## src/rtl/binary_div_15_8_bi.sv

```systemverilog
// Bit-serial signed restoring divider (NW-bit dividend / DW-bit divisor).
// Produces one quotient bit per enabled cycle. The quotient truncates toward zero,
// and the remainder takes the sign of the dividend. Divide-by-zero and the single
// overflowing pair (most negative dividend / -1) are flagged alongside the result.
module binary_div_15_8_bi #(
  parameter int NW = 15,
  parameter int DW = 8
) (
  input  logic          clk,
  input  logic          rst,
  input  logic          en,
  input  logic          start,
  input  logic [NW-1:0] N,
  input  logic [DW-1:0] D,
  output logic [NW-1:0] Q,
  output logic [DW-1:0] R,
  output logic          busy,
  output logic          done,
  output logic          dz,
  output logic          ovf
);

  localparam int CW = $clog2(NW);

  typedef enum logic [1:0] {
    IDLE = 2'd0,
    CALC = 2'd1,
    FIX  = 2'd2
  } stateT;

  stateT         stateQ, stateD;

  // Operand working registers. workNQ shifts the dividend out at its MSB and
  // collects quotient bits at its LSB, so after NW iterations it holds |quotient|.
  logic [NW-1:0] workNQ, workND;
  logic [DW-1:0] workDQ, workDD;
  logic [DW:0]   remQ, remD;
  logic [CW-1:0] cntQ, cntD;
  logic          primedQ, primedD;
  logic          quoSignQ, quoSignD;
  logic          remSignQ, remSignD;
  logic          divZeroQ, divZeroD;
  logic          ovfPendQ, ovfPendD;

  // Registered results and status
  logic [NW-1:0] quotientQ, quotientD;
  logic [DW-1:0] remainderQ, remainderD;
  logic          busyQ, busyD;
  logic          doneQ, doneD;
  logic          dzQ, dzD;
  logic          ovfQ, ovfD;

  // Trial-subtraction datapath for one restoring step
  logic [DW+1:0] shifted;
  logic [DW+1:0] trialDiff;
  logic          trialOk;

  // One restoring step: shift in the next dividend bit, then subtract |D|;
  // a clear borrow bit means the subtraction is kept and the quotient bit is 1.
  always_comb begin
    shifted   = {remQ, workNQ[NW-1]};
    trialDiff = shifted - {2'b00, workDQ};
    trialOk   = ~trialDiff[DW+1];
  end

  // State and datapath registers; nothing moves unless en is high.
  always_ff @(posedge clk) begin
    if (rst) begin
      stateQ     <= IDLE;
      workNQ     <= '0;
      workDQ     <= '0;
      remQ       <= '0;
      cntQ       <= '0;
      primedQ    <= 1'b0;
      quoSignQ   <= 1'b0;
      remSignQ   <= 1'b0;
      divZeroQ   <= 1'b0;
      ovfPendQ   <= 1'b0;
      quotientQ  <= '0;
      remainderQ <= '0;
      busyQ      <= 1'b0;
      doneQ      <= 1'b0;
      dzQ        <= 1'b0;
      ovfQ       <= 1'b0;
    end else if (en) begin
      stateQ     <= stateD;
      workNQ     <= workND;
      workDQ     <= workDD;
      remQ       <= remD;
      cntQ       <= cntD;
      primedQ    <= primedD;
      quoSignQ   <= quoSignD;
      remSignQ   <= remSignD;
      divZeroQ   <= divZeroD;
      ovfPendQ   <= ovfPendD;
      quotientQ  <= quotientD;
      remainderQ <= remainderD;
      busyQ      <= busyD;
      doneQ      <= doneD;
      dzQ        <= dzD;
      ovfQ       <= ovfD;
    end
  end

  // Next-state logic: accept, convert to magnitudes, iterate, then sign-fix.
  always_comb begin
    stateD     = stateQ;
    workND     = workNQ;
    workDD     = workDQ;
    remD       = remQ;
    cntD       = cntQ;
    primedD    = primedQ;
    quoSignD   = quoSignQ;
    remSignD   = remSignQ;
    divZeroD   = divZeroQ;
    ovfPendD   = ovfPendQ;
    quotientD  = quotientQ;
    remainderD = remainderQ;
    busyD      = busyQ;
    doneD      = 1'b0;
    dzD        = dzQ;
    ovfD       = ovfQ;

    case (stateQ)
      IDLE: begin
        if (start) begin
          // Raw operands are captured here and converted to magnitudes on the
          // first CALC cycle, keeping negation off the accept path.
          stateD   = CALC;
          busyD    = 1'b1;
          quoSignD = N[NW-1] ^ D[DW-1];
          remSignD = N[NW-1];
          workND   = N;
          workDD   = D;
          remD     = '0;
          cntD     = CW'(NW - 1);
          primedD  = 1'b0;
          divZeroD = (D == '0);
          ovfPendD = (N == {1'b1, {(NW-1){1'b0}}}) && (D == '1);
        end
      end

      CALC: begin
        if (!primedQ) begin
          // |most negative| still fits as an unsigned value of the same width.
          primedD = 1'b1;
          workND  = remSignQ ? (~workNQ + NW'(1)) : workNQ;
          workDD  = (quoSignQ ^ remSignQ) ? (~workDQ + DW'(1)) : workDQ;
        end else begin
          remD   = trialOk ? trialDiff[DW:0] : shifted[DW:0];
          workND = {workNQ[NW-2:0], trialOk};
          cntD   = cntQ - 1'b1;
          if (cntQ == '0) begin
            stateD = FIX;
          end
        end
      end

      FIX: begin
        // A zero divisor forces a clean zero result instead of the all-ones
        // quotient the iteration would otherwise leave behind.
        stateD = IDLE;
        busyD  = 1'b0;
        doneD  = 1'b1;
        dzD    = divZeroQ;
        ovfD   = ovfPendQ;
        if (divZeroQ) begin
          quotientD  = '0;
          remainderD = '0;
        end else begin
          quotientD  = quoSignQ ? (~workNQ + NW'(1)) : workNQ;
          remainderD = remSignQ ? (~remQ[DW-1:0] + DW'(1)) : remQ[DW-1:0];
        end
      end

      default: begin
        stateD = IDLE;
      end
    endcase
  end

  assign Q    = quotientQ;
  assign R    = remainderQ;
  assign busy = busyQ;
  assign done = doneQ;
  assign dz   = dzQ;
  assign ovf  = ovfQ;

endmodule
```

## config.mk

```make
export PLATFORM = asap7
export DESIGN_NAME = binary_div_15_8_bi
export DESIGN_NICKNAME = d
export VERILOG_FILES = /design/src/rtl/binary_div_15_8_bi.sv
export SDC_FILE = /design/constraint.sdc
export NUM_CORES = 1
export LEC_CHECK = 0
export BUFFER_PORTS_ARGS = -buffer_cell BUFx2_ASAP7_75t_R
export CAP_MARGIN = 20
export CORE_MARGIN = 1.2
export CORE_UTILIZATION = 50
export CORNER = TC
export CTS_CLUSTER_SIZE = 40
export DETAILED_ROUTE_END_ITERATION = 8
export GPL_TIMING_DRIVEN = 1
export PLACE_DENSITY_LB_ADDON = 0.05
export SYNTH_ARGS = -nofsm -noshare
export SYNTH_HDL_FRONTEND = slang
export SYNTH_SLANG_ARGS = --single-unit
```

## constraint.sdc

```tcl
# times in ps, capacitances in fF
create_clock -name clk -period 430 [get_ports clk]
set_clock_uncertainty 15 [all_clocks]
set_input_delay 86 -clock clk [delete_from_list [all_inputs] [get_ports clk]]
set_output_delay 86 -clock clk [all_outputs]
set_load 2 [all_outputs]
```

## asap7_excerpts/config.mk

```make
# Excerpt of asap7/config.mk
# A value set with ?= is a default, which the design's own settings replace.
export DONT_USE_CELLS          = *x1p*_ASAP7* *xp*_ASAP7*
export DONT_USE_CELLS          += SDF* ICG*
export IO_PLACER_H             ?= M4
export IO_PLACER_V             ?= M5
export MIN_ROUTING_LAYER       ?= M2
export MIN_CLK_ROUTING_LAYER   ?= M4
export MAX_ROUTING_LAYER       ?= M7
```

## asap7_excerpts/tech.lef

```lef
# Excerpt of asap7/lef/asap7_tech_1x_201209.lef
LAYER M2
  TYPE ROUTING ;
  DIRECTION HORIZONTAL ;
  WIDTH 0.018 ;
  PITCH 0.045 0.036 ;
END M2
LAYER M3
  TYPE ROUTING ;
  DIRECTION VERTICAL ;
  PITCH 0.036 ;
  WIDTH 0.018 ;
END M3
LAYER M4
  TYPE ROUTING ;
  DIRECTION HORIZONTAL ;
  PITCH 0.048 ;
  WIDTH 0.024 ;
END M4
LAYER M5
  TYPE ROUTING ;
  DIRECTION VERTICAL ;
  PITCH 0.048 ;
  WIDTH 0.024 ;
END M5
LAYER M6
  TYPE ROUTING ;
  DIRECTION HORIZONTAL ;
  PITCH 0.064 ;
  WIDTH 0.032 ;
END M6
LAYER M7
  TYPE ROUTING ;
  DIRECTION VERTICAL ;
  PITCH 0.064 ;
  WIDTH 0.032 ;
  TYPE ROUTING ;
  DIRECTION VERTICAL ;
END M7
# Excerpt of asap7/lef/asap7sc7p5t_28_R_1x_220121a.lef
SITE asap7sc7p5t
  CLASS CORE ;
  SIZE 0.054 BY 0.270 ;
END asap7sc7p5t
```

## asap7_excerpts/setRC.tcl

```tcl
# Excerpt of asap7/setRC.tcl
# Resistance in kohm and capacitance in fF, per um of wire. Final timing uses extracted values instead.
set_layer_rc -layer M2 -resistance 4.62311E-02 -capacitance 1.84542E-01
set_layer_rc -layer M3 -resistance 3.63251E-02 -capacitance 1.53955E-01
set_layer_rc -layer M4 -resistance 2.03083E-02 -capacitance 1.89434E-01
set_layer_rc -layer M5 -resistance 1.93005E-02 -capacitance 1.71593E-01
set_layer_rc -layer M6 -resistance 1.18619E-02 -capacitance 1.76146E-01
set_layer_rc -layer M7 -resistance 1.25311E-02 -capacitance 1.47030E-01
set_wire_rc -signal -resistance 3.23151E-02 -capacitance 1.73323E-01
set_wire_rc -clock -resistance 5.13971E-02 -capacitance 1.44549E-01
```

## asap7_excerpts/cells.lib

```liberty
/* Parts of the Liberty data used for synthesis and timing (excerpt, values as in the source).
   Cells: for some kinds of gate, the type with the most total area after synthesis (run 1). It also
   covers part of the worst setup path after synthesis (run 1). Delay tables are given for some arcs
   of that path, cut to the rows and columns near its slews and loads. Of an arc's conditions, only
   those that set its delay on the path are kept. All files have the units and conditions of the
   first. Other cells, attributes and tables are omitted. */
/* asap7/lib/NLDM/asap7sc7p5t_AO_RVT_TT_nldm_211120.lib.gz */
library (asap7sc7p5t_AO_RVT_TT_nldm_211120) {
  delay_model : table_lookup;
  capacitive_load_unit (1,ff);
  leakage_power_unit : "1pW";
  time_unit : "1ps";
  voltage_unit : "1V";
  nom_temperature : 25;
  nom_voltage : 0.7;
  operating_conditions (PVT_0P7V_25C) {
    process : 1;
    temperature : 25;
    voltage : 0.7;
  }
  lu_table_template (delay_template_7x7_x1) {
    variable_1 : input_net_transition;
    variable_2 : total_output_net_capacitance;
  }
  cell (AO21x1_ASAP7_75t_R) {
    area : 0.08748;
    leakage_power () {
      value : 121.333;
    }
    pin (Y) {
      direction : output;
      function : "(A1 * A2) + (B)";
    }
    pin (A1) {
      direction : input;
      capacitance : 0.556025;
      rise_capacitance : 0.556025;
      fall_capacitance : 0.547479;
    }
    pin (A2) {
      direction : input;
      capacitance : 0.57002;
      rise_capacitance : 0.57002;
      fall_capacitance : 0.56961;
    }
    pin (B) {
      direction : input;
      capacitance : 0.570737;
      rise_capacitance : 0.56451;
      fall_capacitance : 0.570737;
    }
  }
  cell (AOI221x1_ASAP7_75t_R) {
    area : 0.20412;
    pin (Y) {
      direction : output;
      function : "(!A1 * !B1 * !C) + (!A1 * !B2 * !C) + (!A2 * !B1 * !C) + (!A2 * !B2 * !C)";
      timing () {
        related_pin : "B1";
        timing_sense : negative_unate;
        timing_type : combinational;
        when : "(A1 * !A2 * B2 * !C)";
        cell_fall (delay_template_7x7_x1) {
          index_1 ("5, 10, 20");
          index_2 ("0.72, 1.44, 2.88");
          values ( \
            "13.1275, 17.3218, 25.727", \
            "14.5512, 18.8702, 27.2103", \
            "17.6958, 22.0018, 30.4407" \
          );
        }
      }
    }
    pin (A1) {
      direction : input;
      capacitance : 0.882277;
      rise_capacitance : 0.86557;
      fall_capacitance : 0.882277;
    }
    pin (A2) {
      direction : input;
      capacitance : 0.835462;
      rise_capacitance : 0.826787;
      fall_capacitance : 0.835462;
    }
    pin (B1) {
      direction : input;
      capacitance : 0.88196;
      rise_capacitance : 0.869518;
      fall_capacitance : 0.88196;
    }
    pin (B2) {
      direction : input;
      capacitance : 0.841105;
      rise_capacitance : 0.8349;
      fall_capacitance : 0.841105;
    }
    pin (C) {
      direction : input;
      capacitance : 0.869254;
      rise_capacitance : 0.869254;
      fall_capacitance : 0.868518;
    }
  }
}
/* asap7/lib/NLDM/asap7sc7p5t_INVBUF_RVT_TT_nldm_220122.lib.gz */
library (asap7sc7p5t_INVBUF_RVT_TT_nldm_211120) {
  lu_table_template (delay_template_7x7_x1) {
    variable_1 : input_net_transition;
    variable_2 : total_output_net_capacitance;
  }
  cell (INVx1_ASAP7_75t_R) {
    area : 0.04374;
    leakage_power () {
      value : 51.1588;
    }
    pin (Y) {
      direction : output;
      function : "!A";
      timing () {
        related_pin : "A";
        timing_sense : negative_unate;
        timing_type : combinational;
        cell_fall (delay_template_7x7_x1) {
          index_1 ("40, 80, 160");
          index_2 ("0.72, 1.44, 2.88");
          values ( \
            "13.269, 17.8226, 24.5832", \
            "17.3575, 23.7179, 33.1966", \
            "22.5185, 31.2389, 44.3655" \
          );
        }
      }
    }
    pin (A) {
      direction : input;
      capacitance : 0.619928;
      rise_capacitance : 0.619928;
      fall_capacitance : 0.619647;
    }
  }
}
/* asap7/lib/NLDM/asap7sc7p5t_OA_RVT_TT_nldm_211120.lib.gz */
library (asap7sc7p5t_OA_RVT_TT_nldm_211120) {
  cell (OA211x2_ASAP7_75t_R) {
    area : 0.11664;
    leakage_power () {
      value : 158.446;
    }
    pin (Y) {
      direction : output;
      function : "(A1 * B * C) + (A2 * B * C)";
    }
    pin (A1) {
      direction : input;
      capacitance : 0.488092;
      rise_capacitance : 0.483123;
      fall_capacitance : 0.488092;
    }
    pin (A2) {
      direction : input;
      capacitance : 0.516908;
      rise_capacitance : 0.516651;
      fall_capacitance : 0.516908;
    }
    pin (B) {
      direction : input;
      capacitance : 0.393812;
      rise_capacitance : 0.393812;
      fall_capacitance : 0.387549;
    }
    pin (C) {
      direction : input;
      capacitance : 0.404454;
      rise_capacitance : 0.404454;
      fall_capacitance : 0.395856;
    }
  }
}
/* asap7/lib/NLDM/asap7sc7p5t_SEQ_RVT_TT_nldm_220123.lib */
library (asap7sc7p5t_SEQ_RVT_TT_nldm_220123) {
  lu_table_template (delay_template_7x7) {
    variable_1 : input_net_transition;
    variable_2 : total_output_net_capacitance;
  }
  cell (DFFHQNx1_ASAP7_75t_R) {
    area : 0.2916;
    leakage_power () {
      value : 229.737;
    }
    pin (QN) {
      direction : output;
      function : "IQN";
      timing () {
        related_pin : "CLK";
        timing_sense : non_unate;
        timing_type : rising_edge;
        cell_rise (delay_template_7x7) {
          index_1 ("5, 10");
          index_2 ("2.88, 5.76, 11.52");
          values ( \
            "59.6949, 73.0025, 96.6372", \
            "61.4278, 74.7336, 98.3684" \
          );
        }
      }
    }
    pin (CLK) {
      direction : input;
      capacitance : 0.474736;
      rise_capacitance : 0.474467;
      fall_capacitance : 0.474736;
    }
    pin (D) {
      direction : input;
      capacitance : 0.558822;
      rise_capacitance : 0.558822;
      fall_capacitance : 0.555706;
    }
    ff (IQN,IQNN) {
      clocked_on : "CLK";
      next_state : "!D";
    }
  }
}
/* asap7/lib/NLDM/asap7sc7p5t_SIMPLE_RVT_TT_nldm_211120.lib.gz */
library (asap7sc7p5t_SIMPLE_RVT_TT_nldm_211120) {
  lu_table_template (delay_template_7x7_x1) {
    variable_1 : input_net_transition;
    variable_2 : total_output_net_capacitance;
  }
  cell (OR2x2_ASAP7_75t_R) {
    area : 0.08748;
    pin (Y) {
      direction : output;
      function : "(A) + (B)";
      timing () {
        related_pin : "B";
        timing_sense : positive_unate;
        timing_type : combinational;
        cell_rise (delay_template_7x7_x1) {
          index_1 ("40, 80, 160");
          index_2 ("1.44, 2.88, 5.76");
          values ( \
            "28.5069, 31.9444, 38.0688", \
            "36.1369, 39.7059, 45.89", \
            "46.4171, 50.254, 56.6471" \
          );
        }
      }
    }
    pin (A) {
      direction : input;
      capacitance : 0.506717;
      rise_capacitance : 0.495458;
      fall_capacitance : 0.506717;
    }
    pin (B) {
      direction : input;
      capacitance : 0.520764;
      rise_capacitance : 0.520764;
      fall_capacitance : 0.519559;
    }
  }
  cell (XNOR2x2_ASAP7_75t_R) {
    area : 0.16038;
    leakage_power () {
      value : 236.537;
    }
    pin (Y) {
      direction : output;
      function : "(A * B) + (!A * !B)";
    }
    pin (A) {
      direction : input;
      capacitance : 0.972655;
      rise_capacitance : 0.968393;
      fall_capacitance : 0.972655;
    }
    pin (B) {
      direction : input;
      capacitance : 0.940348;
      rise_capacitance : 0.940348;
      fall_capacitance : 0.83577;
    }
  }
}
```

Use of the excerpt's cells after synthesis (run 1).
Cells by type: DFFHQNx1 (number 70, area of all instances 20.412 um2); AO21x1 (number 66, area of all instances 5.774 um2); OA211x2 (number 44, area of all instances 5.132 um2); XNOR2x2 (number 24, area of all instances 3.849 um2); INVx1 (number 86, area of all instances 3.762 um2); AOI221x1 (number 2, area of all instances 0.408 um2); OR2x2 (number 2, area of all instances 0.175 um2); other types (30) (number 291, area of all instances 30.545 um2); all cells (number 585, area of all instances 70.057 um2).

Cell delays on the worst setup path before layout (run 1). OpenSTA, ideal clock, no wires.

Path type: register -> register. Clock arrival at the launching flip-flop: 0.0 ps.

Arc by arc: DFFHQNx1 (arc CLK -> QN, edge in and out rise -> rise, slew at the input 0.0 ps, output load 4.65 fF, arc delay 66.1 ps, arrival at the output 66.1 ps); INVx1 (arc A -> Y, edge in and out rise -> fall, slew at the input 51.7 ps, output load 2.61 fF, arc delay 25.7 ps, arrival at the output 91.8 ps); AND2x2 (arc A -> Y, edge in and out fall -> fall, slew at the input 28.9 ps, output load 1.49 fF, arc delay 28.5 ps, arrival at the output 120.3 ps); FAx1 (arc CI -> CON, edge in and out fall -> rise, slew at the input 10.9 ps, output load 1.99 fF, arc delay 30.5 ps, arrival at the output 150.8 ps); OR2x2 (arc B -> Y, edge in and out rise -> rise, slew at the input 61.1 ps, output load 0.87 fF, arc delay 31.1 ps, arrival at the output 182.0 ps); AOI221x1 (arc B1 -> Y, edge in and out rise -> fall, slew at the input 10.5 ps, output load 1.61 fF, arc delay 20.0 ps, arrival at the output 202.0 ps); AOI21x1 (arc B -> Y, edge in and out fall -> rise, slew at the input 36.6 ps, output load 3.39 fF, arc delay 31.0 ps, arrival at the output 233.0 ps); AO211x2 (arc A1 -> Y, edge in and out rise -> rise, slew at the input 40.6 ps, output load 0.55 fF, arc delay 35.8 ps, arrival at the output 268.7 ps); AND3x2 (arc B -> Y, edge in and out rise -> rise, slew at the input 9.8 ps, output load 4.25 fF, arc delay 36.6 ps, arrival at the output 305.3 ps); BUFx3 (arc A -> Y, edge in and out rise -> rise, slew at the input 26.7 ps, output load 9.67 fF, arc delay 34.1 ps, arrival at the output 339.4 ps); NAND3x1 (arc B -> Y, edge in and out rise -> fall, slew at the input 32.4 ps, output load 1.21 fF, arc delay 15.2 ps, arrival at the output 354.6 ps); NAND3x1 (arc B -> Y, edge in and out fall -> rise, slew at the input 20.3 ps, output load 0.56 fF, arc delay 17.0 ps, arrival at the output 371.6 ps).

Arrival time: 371.6 ps. Required time: 393.6 ps. Slack: 22.0 ps.

==> run_results.csv, run 1 <==
group,metric,value,unit
setup_path,rrSetupSlack,27,ps
setup_path,cp-endpoint,"workNQ[0]",
logic_synthesis,synthCells,585,
grt,use_m3,0.1775,
logic_synthesis,yosysWarningCount,1,
setup_path,end_kind,"flop",
drt,routed_wirelength,1554,um
clock_tree,post-cts-setup-buffer-count,0,
setup_path,path_class,"flop to flop",
pwr,p_leak,0.07088,uW
setup_path,worstSetupStartpoint,"workDQ[0]",
finish,final_common_cell,"INVx1",
setup_path,cp.arrival,445,ps
timing,setup_viol,0,
pwr,p_per_area,7152,mW/mm^2
die,num_rows,43,
finish,final_cells,716,
finish,drive_gt1_frac,0.3603,
drt,first_pass_iters,4,
status,status,"complete, no violations",
grt,grt_first_pass_wirelength,2468,um
grt,grt_overflow,0,
grt,grt-busiest-layer,"M2",
finish,final_cell_mix,"86 x INVx1, 70 x DFFHQNx1, 66 x AO21x1, 53 x BUFx2, 44 x OA211x2",
pwr,power,550.2,uW
place,io_buffers,53,
logic_synthesis,avgSynthCellArea,0.1198,um^2
grt,track_usage,0.09628,
clock_tree,cts_max_path_buffers,2,
die,io_pins,54,
timing,relSlewSlack,0.5441,
grt,use_m2,0.2438,
place,placedCellCount,701,
logic_synthesis,yosys.area.top_type_share,0.2914,
die,core-area,136.7,um^2
logic_synthesis,ys_seq_area_frac,0.2914,
logic_synthesis,synth-main-ff-cell,"DFFHQNx1",
grt,grt_max_degree,52,
clock_tree,cts-root-buf,"BUFx4",
logic_synthesis,yosysUniqueCellTypes,37,
die,fp.dieW,14.24,um
logic_synthesis,synthArstFlopShare,0,
clock_tree,h-tree-depth,3,
setup_path,critPathMaxFanout,17,
grt,grt_pass1_vias,4998,
logic_synthesis,syn_nets,613,
logic_synthesis,synthesis.area,70.06,um^2
clock_tree,worstSkewPairLatency,63,ps
drt,avgViaCountPerCell,7.527,
min_path,holdCritPathClass,"input port to flop",
clock_tree,numCtsBuffers,9,
die,initial_core_util,0.5126,
grt,grt.m4_usage,0.02723,
logic_synthesis,synth_largest_area_cell,"DFFHQNx1",
setup_path,start_kind,"flop",
setup_path,r2r_cells,10,
logic_synthesis,synthTopCellsByArea,"DFFHQNx1 29%, AO21x1 8.2%, OA211x2 7.3%, XNOR2x2 5.5%, INVx1 5.4%",
clock_tree,cts_tree,"built",
clock_tree,cts_resized,0,
finish,diodes,0,
logic_synthesis,ys_ff_latch,70,
finish,nFillCells,750,
place,hpwl,1161,um
finish,area_delta_synth_final,9.802,%
die,dieHeight,14.24,um
place,place_congestion,0.5576,
finish,num-nets-final,654,
drt,drcViolationCount,0,
drt,drtIter0Drc,156,
drt,antenna_left,0,
die,die_area,202.7,um^2
timing,layout_min_cycle_time,403.4,ps
setup_path,rr_endpoint,"workNQ[0]",
clock_tree,cts.clk_slew.worst_paths,23,ps
run,max-cap-violations,0,
timing,rsz0062_at_grt,"no",
timing,worstMarginPinSlew,145.9,ps
timing,setup-tns-final,0,ps
setup_path,r2r_start,"workDQ[0]",
drt,wire_per_inst,2.170,um
drt,vias,5389,
pwr,ir_drop,2.299,mV
timing,fmax,2479,MHz
setup_path,worstPathRequired,472,ps
clock_tree,cts.sinks,70,
timing,final_max_slew_viol_count,0,
timing,hold_viol,0,
timing,min_period_over_period,0.9381,
clock_tree,cts_hold_buf,0,
-- power by group --
| group | total, uW | leakage [uW] | switching [uW] | internal, uW |
|---|---|---|---|---|
| combinational | 176 | 0.0529 | 88.9 | 86.8 |
| clock | 152 | 0.00252 | 70.1 | 81.5 |
| sequential | 223 | 0.0155 | 16.6 | 206 |
| total | 550 | 0.0709 | 176 | 375 |
-- critical path, cell delays in order (launching register included) --
cell and delay [ps]:
DFFHQNx1 57, INVx1 21, AND2x2 28, FAx1 33
OR2x2 31, AOI221x1 21, AOI21x1 33, AO211x2 37
AND3x2 59, OA222x2 49, NOR2x1 10
-- area by class of cell --
cell class | count | area [um^2] | share of cell area
clock buffers | 14 | 1.852 | 0.02407
clock inverters | 1 | 0.07290 | 0.0009477
flip-flops and latches | 70 | 20.41 | 0.2654
well taps | 86 | 2.508 | 0.03260
multi-input cells | 388 | 42.76 | 0.5559
inverters | 86 | 3.762 | 0.04890
repair buffers | 71 | 5.555 | 0.07221
-- logic make-up after synthesis --
kind of cell,synth area share
AOI/OAI and AO/OA,0.3099
and+or+nand+nor,0.2243
buffers and inverters,0.09823
DFF,0.2914
xor gates and xnor gates,0.07326
adders and majority gates,0.002914
-- synthesized netlist by cell type (7+ instances only) --
library cell,n
AND2x2,36
AND3x1,26
AO21x1,66
AO32x1,13
AOI211x1,7
AOI21x1,16
BUFx2,36
DFFHQNx1,70
INVx1,86
NAND2x1,25
NOR2x1,23
OA211x2,44
OA21x2,16
OAI21x1,7
OR3x1,27
XNOR2x2,24
XOR2x2,8
-- per-layer routing --
metal	wire [um]	share of wire
M2	663	0.43
M3	693	0.45
M4	166	0.11
M5	30	0.019
M6	0	0
M7	0	0
-- worst min path at each step --
stage | endpoint | from | depth (start not counted)
floorplan | busy | busy | 2
global placement | busy | busy | 2
detailed placement | busy | busy | 2
CTS | workDQ[0] | D[0] | 2
global route | workDQ[0] | D[0] | 2
finish | workDQ[0] | D[0] | 2
-- through the flow --
stage	setup slack, ps	instance area (um^2)	hold WS [ps]	utilization
2_1_floorplan	22.01	70.06	49.29	-
3_3_place_gp	34.99	75.00	51.85	0.5488
3_5_place_dp	28.17	75.00	51.82	0.5488
4_1_cts	27.06	76.92	39.80	0.5628
5_1_grt	10.35	76.92	36.66	0.5628
6_report	26.62	76.92	41.08	0.5628
-- flip-flops by register name, summed over array words and instances, names as in the netlist, 2 cells and up --
signal,cells
Q,15
R,8
cntQ,4
remQ,9
stateQ,2
workDQ,8
workNQ,15
(Power assumes the default switching activity.)
==> inputs of run 2 (changes only) <==
--- a/config.mk
+++ b/config.mk
@@ -5,6 +5,7 @@
 export SDC_FILE = /design/constraint.sdc
 export NUM_CORES = 1
 export LEC_CHECK = 0
+export ABC_AREA = 1
 export BUFFER_PORTS_ARGS = -buffer_cell BUFx2_ASAP7_75t_R
 export CAP_MARGIN = 20
 export CORE_MARGIN = 1.2
@@ -13,7 +14,7 @@
 export CTS_CLUSTER_SIZE = 40
 export DETAILED_ROUTE_END_ITERATION = 8
 export GPL_TIMING_DRIVEN = 1
-export PLACE_DENSITY_LB_ADDON = 0.05
+export PLACE_DENSITY = 0.71
 export SYNTH_ARGS = -nofsm -noshare
 export SYNTH_HDL_FRONTEND = slang
 export SYNTH_SLANG_ARGS = --single-unit
==> run 2 against run 1 <==
Flip-flop and latch count unchanged. Design area increased by 0.34%. Synthesized cell count increased by 2.1%. Core utilization increased by 0.19 points. Highest routed layer unchanged. Cell count increased by 2.4%. Worst setup slack improved by 27 ps. Register-to-register slack improved by 27 ps. Sequential power increased by 3%. Critical path depth increased by 2. Global-route usage decreased by 1.3 points. Non-clock buffer count decreased by 5.
==> run_results.csv, run 2 <==
group,metric,value,unit
logic_synthesis,synth_xor_area_frac,0.06665,
finish,final_cells,733,
clock_tree,cts-root-buf,"BUFx4",
logic_synthesis,synth-main-ff-cell,"DFFHQNx1",
setup_path,r2r_cells,12,
pwr,p_seq_frac,0.368,
logic_synthesis,synthesis.area,70.22,um^2
setup_path,rrSetupSlack,54,ps
timing,rsz0062_at_grt,"no",
die,io_pins,54,
logic_synthesis,yosys.area.top_type_share,0.2907,
clock_tree,worstSkewPairLatency,65,ps
place,hpwl,1074,um
pwr,ir_drop,3.988,mV
finish,drive_gt1_frac,0.3354,
setup_path,rr_endpoint,"remQ[2]",
pwr,internal-power,411.0,uW
run,max-cap-violations,0,
drt,drtIter0Drc,121,
drt,first_pass_iters,3,
die,die_area,203.1,um^2
clock_tree,cts.clk_slew.worst_paths,23,ps
timing,relSlewSlack,0.5536,
pwr,p_leak,0.07104,uW
die,fp.dieW,14.25,um
setup_path,path_class,"flop to flop",
status,status,"complete, no violations",
timing,worstMarginPinSlew,142.9,ps
pwr,clkPwrFrac,0.282,
logic_synthesis,synthSimpleGateAreaFrac,0.2284,
logic_synthesis,synthTopCellsByArea,"DFFHQNx1 29%, OA21x2 8.3%, NAND2x1 7.4%, AOI21x1 7.3%, AO21x1 6.1%",
logic_synthesis,avgSynthCellArea,0.1176,um^2
logic_synthesis,yosysWarningCount,1,
timing,fmax,2656,MHz
finish,post-route-util,0.5648,
logic_synthesis,ys_ff_latch,70,
place,io_buffers,53,
setup_path,max_stage_delay,68,ps
setup_path,cp.arrival,420,ps
timing,finalWorstSetupSlack,53.53,ps
pwr,p_per_area,8079,mW/mm^2
pwr,p_sw_frac,0.3407,
setup_path,cp_slowest_cell,"DFFHQNx1",
logic_synthesis,synth_comb_area_leader,"compound AO/OA/AOI/OAI gates",
clock_tree,cts_max_path_buffers,2,
timing,hold_viol,0,
setup_path,critPathMaxFanout,9,
timing,final_max_slew_viol_count,0,
grt,grt_first_pass_wirelength,2229,um
grt,grt_overflow,0,
clock_tree,cts_hold_buf,0,
pwr,power.switching,212.5,uW
logic_synthesis,syn_nets,625,
timing,setup_viol,0,
min_path,holdPathStages,2,
clock_tree,numCtsBuffers,9,
die,initial_core_util,0.5138,
clock_tree,cts_resized,0,
clock_tree,cts_tree,"built",
finish,num-nets-final,670,
grt,grt_pass1_vias,4700,
logic_synthesis,synth.most_common_cell,"INVx1",
timing,layout_min_cycle_time,376.5,ps
setup_path,cp_cell_sequence,"INVx1 -> NOR2x1 -> FAx1 -> INVx1 -> NOR2x1 -> OAI21x1 -> OAI21x1 -> NOR3x1 -> NOR2x2 -> AOI21x1 -> NAND2x1 -> AOI21x1",
logic_synthesis,yosys-top-cells-count,"90 x INVx1, 70 x DFFHQNx1, 59 x NAND2x1",
grt,grt_max_degree,39,
logic_synthesis,ys_seq_area_frac,0.2907,
drt,routed_wirelength,1371,um
drt,antenna_left,0,
logic_synthesis,synth-compound-area-share,0.3106,
finish,diodes,0,
logic_synthesis,synthCells,597,
finish,final_cell_mix,"90 x INVx1, 70 x DFFHQNx1, 59 x NAND2x1, 57 x OA21x2, 54 x BUFx2",
min_path,worstHoldEndpoint,"workDQ[0]",
finish,final_common_cell,"INVx1",
die,num_rows,43,
grt,track_usage,0.08372,
die,dieHeight,14.25,um
place,place_congestion,0.5871,
min_path,hp-start,"D[0]",
logic_synthesis,synth_largest_area_cell,"DFFHQNx1",
clock_tree,h-tree-depth,3,
finish,area_delta_synth_final,9.926,%
setup_path,end_kind,"flop",
setup_path,worstPathRequired,474,ps
place,placedCellCount,717,
timing,setup-tns-final,0,ps
timing,min_period_over_period,0.8755,
min_path,holdCritPathClass,"input port to flop",
place,place_ws,61.26,ps
die,core-area,136.7,um^2
drt,wire_per_inst,1.870,um
drt,avgViaCountPerCell,6.902,
setup_path,start_kind,"flop",
logic_synthesis,yosys.area_share.adder,0.002907,
logic_synthesis,yosysUniqueCellTypes,37,
clock_tree,post-cts-setup-buffer-count,0,
clock_tree,cts.sinks,70,
logic_synthesis,synthArstFlopShare,0,
pwr,comb_power_share,0.349,
drt,vias,5059,
drt,drcViolationCount,0,
setup_path,r2r_start,"workNQ[14]",
## run 2: through the flow
stage | area, um^2 | total power, uW | hold slack (ps)
3_5_place_dp | 74.82 | 455.0 | 50.22
5_1_grt | 77.19 | 641.8 | 24.97
4_1_cts | 77.19 | 624.5 | 27.08
3_3_place_gp | 74.82 | 453.1 | 50.13
6_report | 77.19 | 623.6 | 29.40
2_1_floorplan | 70.22 | 429.7 | 46.95
## run 2: per-layer routing
metal / track usage / wire [um] / vias to the layer above
M7: 0 / 0 / -
M6: 0 / 0 / 0
M5: 0.02205 / 29 / 0
M4: 0.03198 / 139 / 29
M3: 0.1515 / 610 / 251
M2: 0.2040 / 591 / 2744
M1: - / - / 2035
## run 2: how the worst max path moves through the flow
stage	from	to	slack (ps)
5_1_grt	workNQ[14]	remQ[2]	39
3_5_place_dp	workNQ[14]	remQ[2]	61
2_1_floorplan	workNQ[14]	remQ[2]	86
4_1_cts	workNQ[14]	remQ[2]	55
6_report	workNQ[14]	remQ[2]	54
3_3_place_gp	workNQ[14]	remQ[2]	67
## run 2: cell type report
cell class	count	area (um^2)
clock buffer	14	2.187
clock inverter	2	0.1750
fill	745	59.49
inverter	94	4.170
multi-input combinational	401	42.73
sequential	70	20.41
tap	86	2.508
timing repair buffer	66	5.001
## run 2: cell families (layout without fill, tap and decap cells)
| group | Yosys count | in the layout |
|---|---|---|
| buffers and inverters | 126 | 176 |
| adders and majority gates | 1 | 1 |
| DFF | 70 | 70 |
| and+or+nand+nor | 172 | 172 |
| xor gates and xnor gates | 29 | 29 |
| AOI/OAI and AO/OA | 199 | 199 |
## run 2: power groups by stage
stage / clock, uW / combinational, uW / sequential (uW)
global route: 183 / 228 / 231
global placement: 0 / 216 / 237
detailed placement: 0 / 217 / 238
finish: 176 / 218 / 230
floorplan: 0 / 197 / 233
CTS: 177 / 218 / 230
## run 2: critical path: cells and delay by family (launching register included)
| kind | cells | cell delay (ps) |
|---|---|---|
| buffers and inverters | 2 | 49 |
| DFF | 1 | 68 |
| adders and majority gates | 1 | 43 |
| and+or+nand+nor | 5 | 125 |
| AOI/OAI and AO/OA | 4 | 70 |
==> inputs of run 3 (changes only) <==
--- a/config.mk
+++ b/config.mk
@@ -6,15 +6,15 @@
 export NUM_CORES = 1
 export LEC_CHECK = 0
 export ABC_AREA = 1
-export BUFFER_PORTS_ARGS = -buffer_cell BUFx2_ASAP7_75t_R
 export CAP_MARGIN = 20
 export CORE_MARGIN = 1.2
 export CORE_UTILIZATION = 50
 export CORNER = TC
 export CTS_CLUSTER_SIZE = 40
 export DETAILED_ROUTE_END_ITERATION = 8
+export DONT_BUFFER_PORTS = 1
 export GPL_TIMING_DRIVEN = 1
-export PLACE_DENSITY = 0.71
+export PLACE_DENSITY = 0.68
 export SYNTH_ARGS = -nofsm -noshare
 export SYNTH_HDL_FRONTEND = slang
 export SYNTH_SLANG_ARGS = --single-unit
==> run 3 against run 2 <==
Global-route usage fell by 0.053 points. Sequential power barely moved. Core utilization fell by 2.8 points. Critical path depth did not move. Count of clock-buffer cells in the layout did not move. Clock power barely moved. Power fell by 1.9%. Design area fell by 4.9%. Worst setup slack improved by 2.7 ps. Combinational power fell by 5%. Via count fell by 5.0%. Critical path type unchanged.
==> run_results.csv, run 3 (synthesis results as in run 2) <==
group,metric,value,unit
finish,nFillCells,750,
pwr,comb_power_share,0.340,
finish,diodes,0,
drt,first_pass_iters,3,
clock_tree,worstSkewPairLatency,64,ps
timing,relSlewSlack,0.5628,
timing,rsz0062_at_grt,"no",
pwr,ir_drop,3.179,mV
die,initial_core_util,0.5138,
drt,avgViaCountPerCell,7.054,
timing,min_period_over_period,0.8691,
die,die_area,203.1,um^2
timing,fmax,2676,MHz
die,num_rows,43,
clock_tree,post-cts-setup-buffer-count,0,
grt,grt_max_degree,28,
place,placedCellCount,663,
timing,layout_min_cycle_time,373.7,ps
die,io_pins,54,
min_path,holdCritPathClass,"input port to flop",
setup_path,start_kind,"flop",
clock_tree,numCtsBuffers,9,
finish,num-nets-final,618,
clock_tree,cts_tree,"built",
drt,antenna_left,0,
clock_tree,h-tree-depth,3,
grt,grt_first_pass_wirelength,2195,um
pwr,p_sw_frac,0.3348,
clock_tree,cts-root-buf,"BUFx4",
finish,final_common_cell,"INVx1",
drt,drcViolationCount,0,
pwr,clkPwrFrac,0.285,
status,status,"complete, no violations",
timing,hold_viol,0,
place,io_buffers,0,
finish,final_cell_mix,"90 x INVx1, 70 x DFFHQNx1, 59 x NAND2x1, 57 x OA21x2, 49 x AO21x1",
drt,vias,4804,
place,place_congestion,0.5738,
timing,finalWorstSetupSlack,56.28,ps
timing,final_max_slew_viol_count,0,
setup_path,worstPathRequired,475,ps
setup_path,end_kind,"flop",
pwr,power.switching,204.7,uW
die,dieHeight,14.25,um
clock_tree,cts_max_path_buffers,2,
pwr,internal-power,406.7,uW
drt,drtIter0Drc,112,
setup_path,path_class,"flop to flop",
place,hpwl,1060,um
clock_tree,cts.clk_slew.worst_paths,24,ps
setup_path,cp.arrival,419,ps
finish,area_delta_synth_final,4.506,%
drt,routed_wirelength,1365,um
finish,drive_gt1_frac,0.2773,
die,fp.dieW,14.25,um
place,place_ws,62.55,ps
timing,worstMarginPinSlew,139.9,ps
die,core-area,136.7,um^2
pwr,p_leak,0.06570,uW
grt,track_usage,0.08319,
timing,setup_viol,0,
grt,grt_pass1_vias,4442,
pwr,p_seq_frac,0.375,
pwr,p_per_area,8333,mW/mm^2
setup_path,critPathMaxFanout,9,
finish,final_cells,681,
run,max-cap-violations,0,
grt,grt_overflow,0,
timing,setup-tns-final,0,ps
clock_tree,cts.sinks,70,
drt,wire_per_inst,2.004,um
run 3: cell count changes in the layout (fill, tap and decap cells not counted), sizes merged:
cell,previous run,this run
BUF,80,28
run 3: area by class of cell:
type,instances,area (um^2),share of cell area
clock buffers,14,2.187,0.02980
well taps,86,2.508,0.03417
repair buffers,14,1.196,0.01629
flip-flops and latches,70,20.41,0.2782
inverters,94,4.170,0.05682
clock inverters,2,0.1750,0.002384
multi-input cells,401,42.73,0.5824
run 3: layer usage:
| layer | wire [um] | part of all wire | global-route usage |
|---|---|---|---|
| M6 | 0 | 0 | 0 |
| M4 | 159 | 0.12 | 0.03979 |
| M3 | 587 | 0.43 | 0.1477 |
| M5 | 37 | 0.027 | 0.01847 |
| M2 | 580 | 0.42 | 0.2018 |
| M7 | 0 | 0 | 0 |
run 3: worst paths after layout:
kind	from	to	slack (ps)	cells past startpoint
worst max-delay path	workNQ[14]	remQ[2]	56	12
worst min-delay path	rst	workDQ[6]	2	1
worst max register to register	workNQ[14]	remQ[2]	56	12
worst min register to register	ovfPendQ	ovfPendQ	51	2
run 3: critical path, stage by stage, from the launching register on:
cell	delay, ps
DFFHQNx1	67
INVx1	29
NOR2x1	25
FAx1	43
INVx1	19
NOR2x1	20
OAI21x1	16
OAI21x1	26
NOR3x1	24
NOR2x2	35
AOI21x1	17
NAND2x1	21
AOI21x1	11
run 3: repair_timing:
| action | 4_1_cts | 5_1_grt |
|---|---|---|
| hold buffers | 1 | 1 |
| resized for setup | 0 | 0 |
| endpoints found under the hold margin | 2 | 2 |
run 3: power groups by stage:
stage	registers [uW]	logic (uW)	clock network (uW)
2_1_floorplan	233	197	0
3_3_place_gp	237	205	0
3_5_place_dp	238	207	0
4_1_cts	229	208	176
5_1_grt	231	218	182
6_report	229	208	174
run 3: stage by stage:
step	power (uW)	instance area (um^2)	hold WS (ps)	util
after floorplan	429.7	70.22	46.95	-
after global placement	442.3	70.87	49.31	0.5186
after detailed placement	444.6	70.87	50.31	0.5186
after CTS	612.8	73.31	0.7996	0.5364
after global routing	630.6	73.38	0.1267	0.5369
final	611.5	73.38	2.496	0.5369
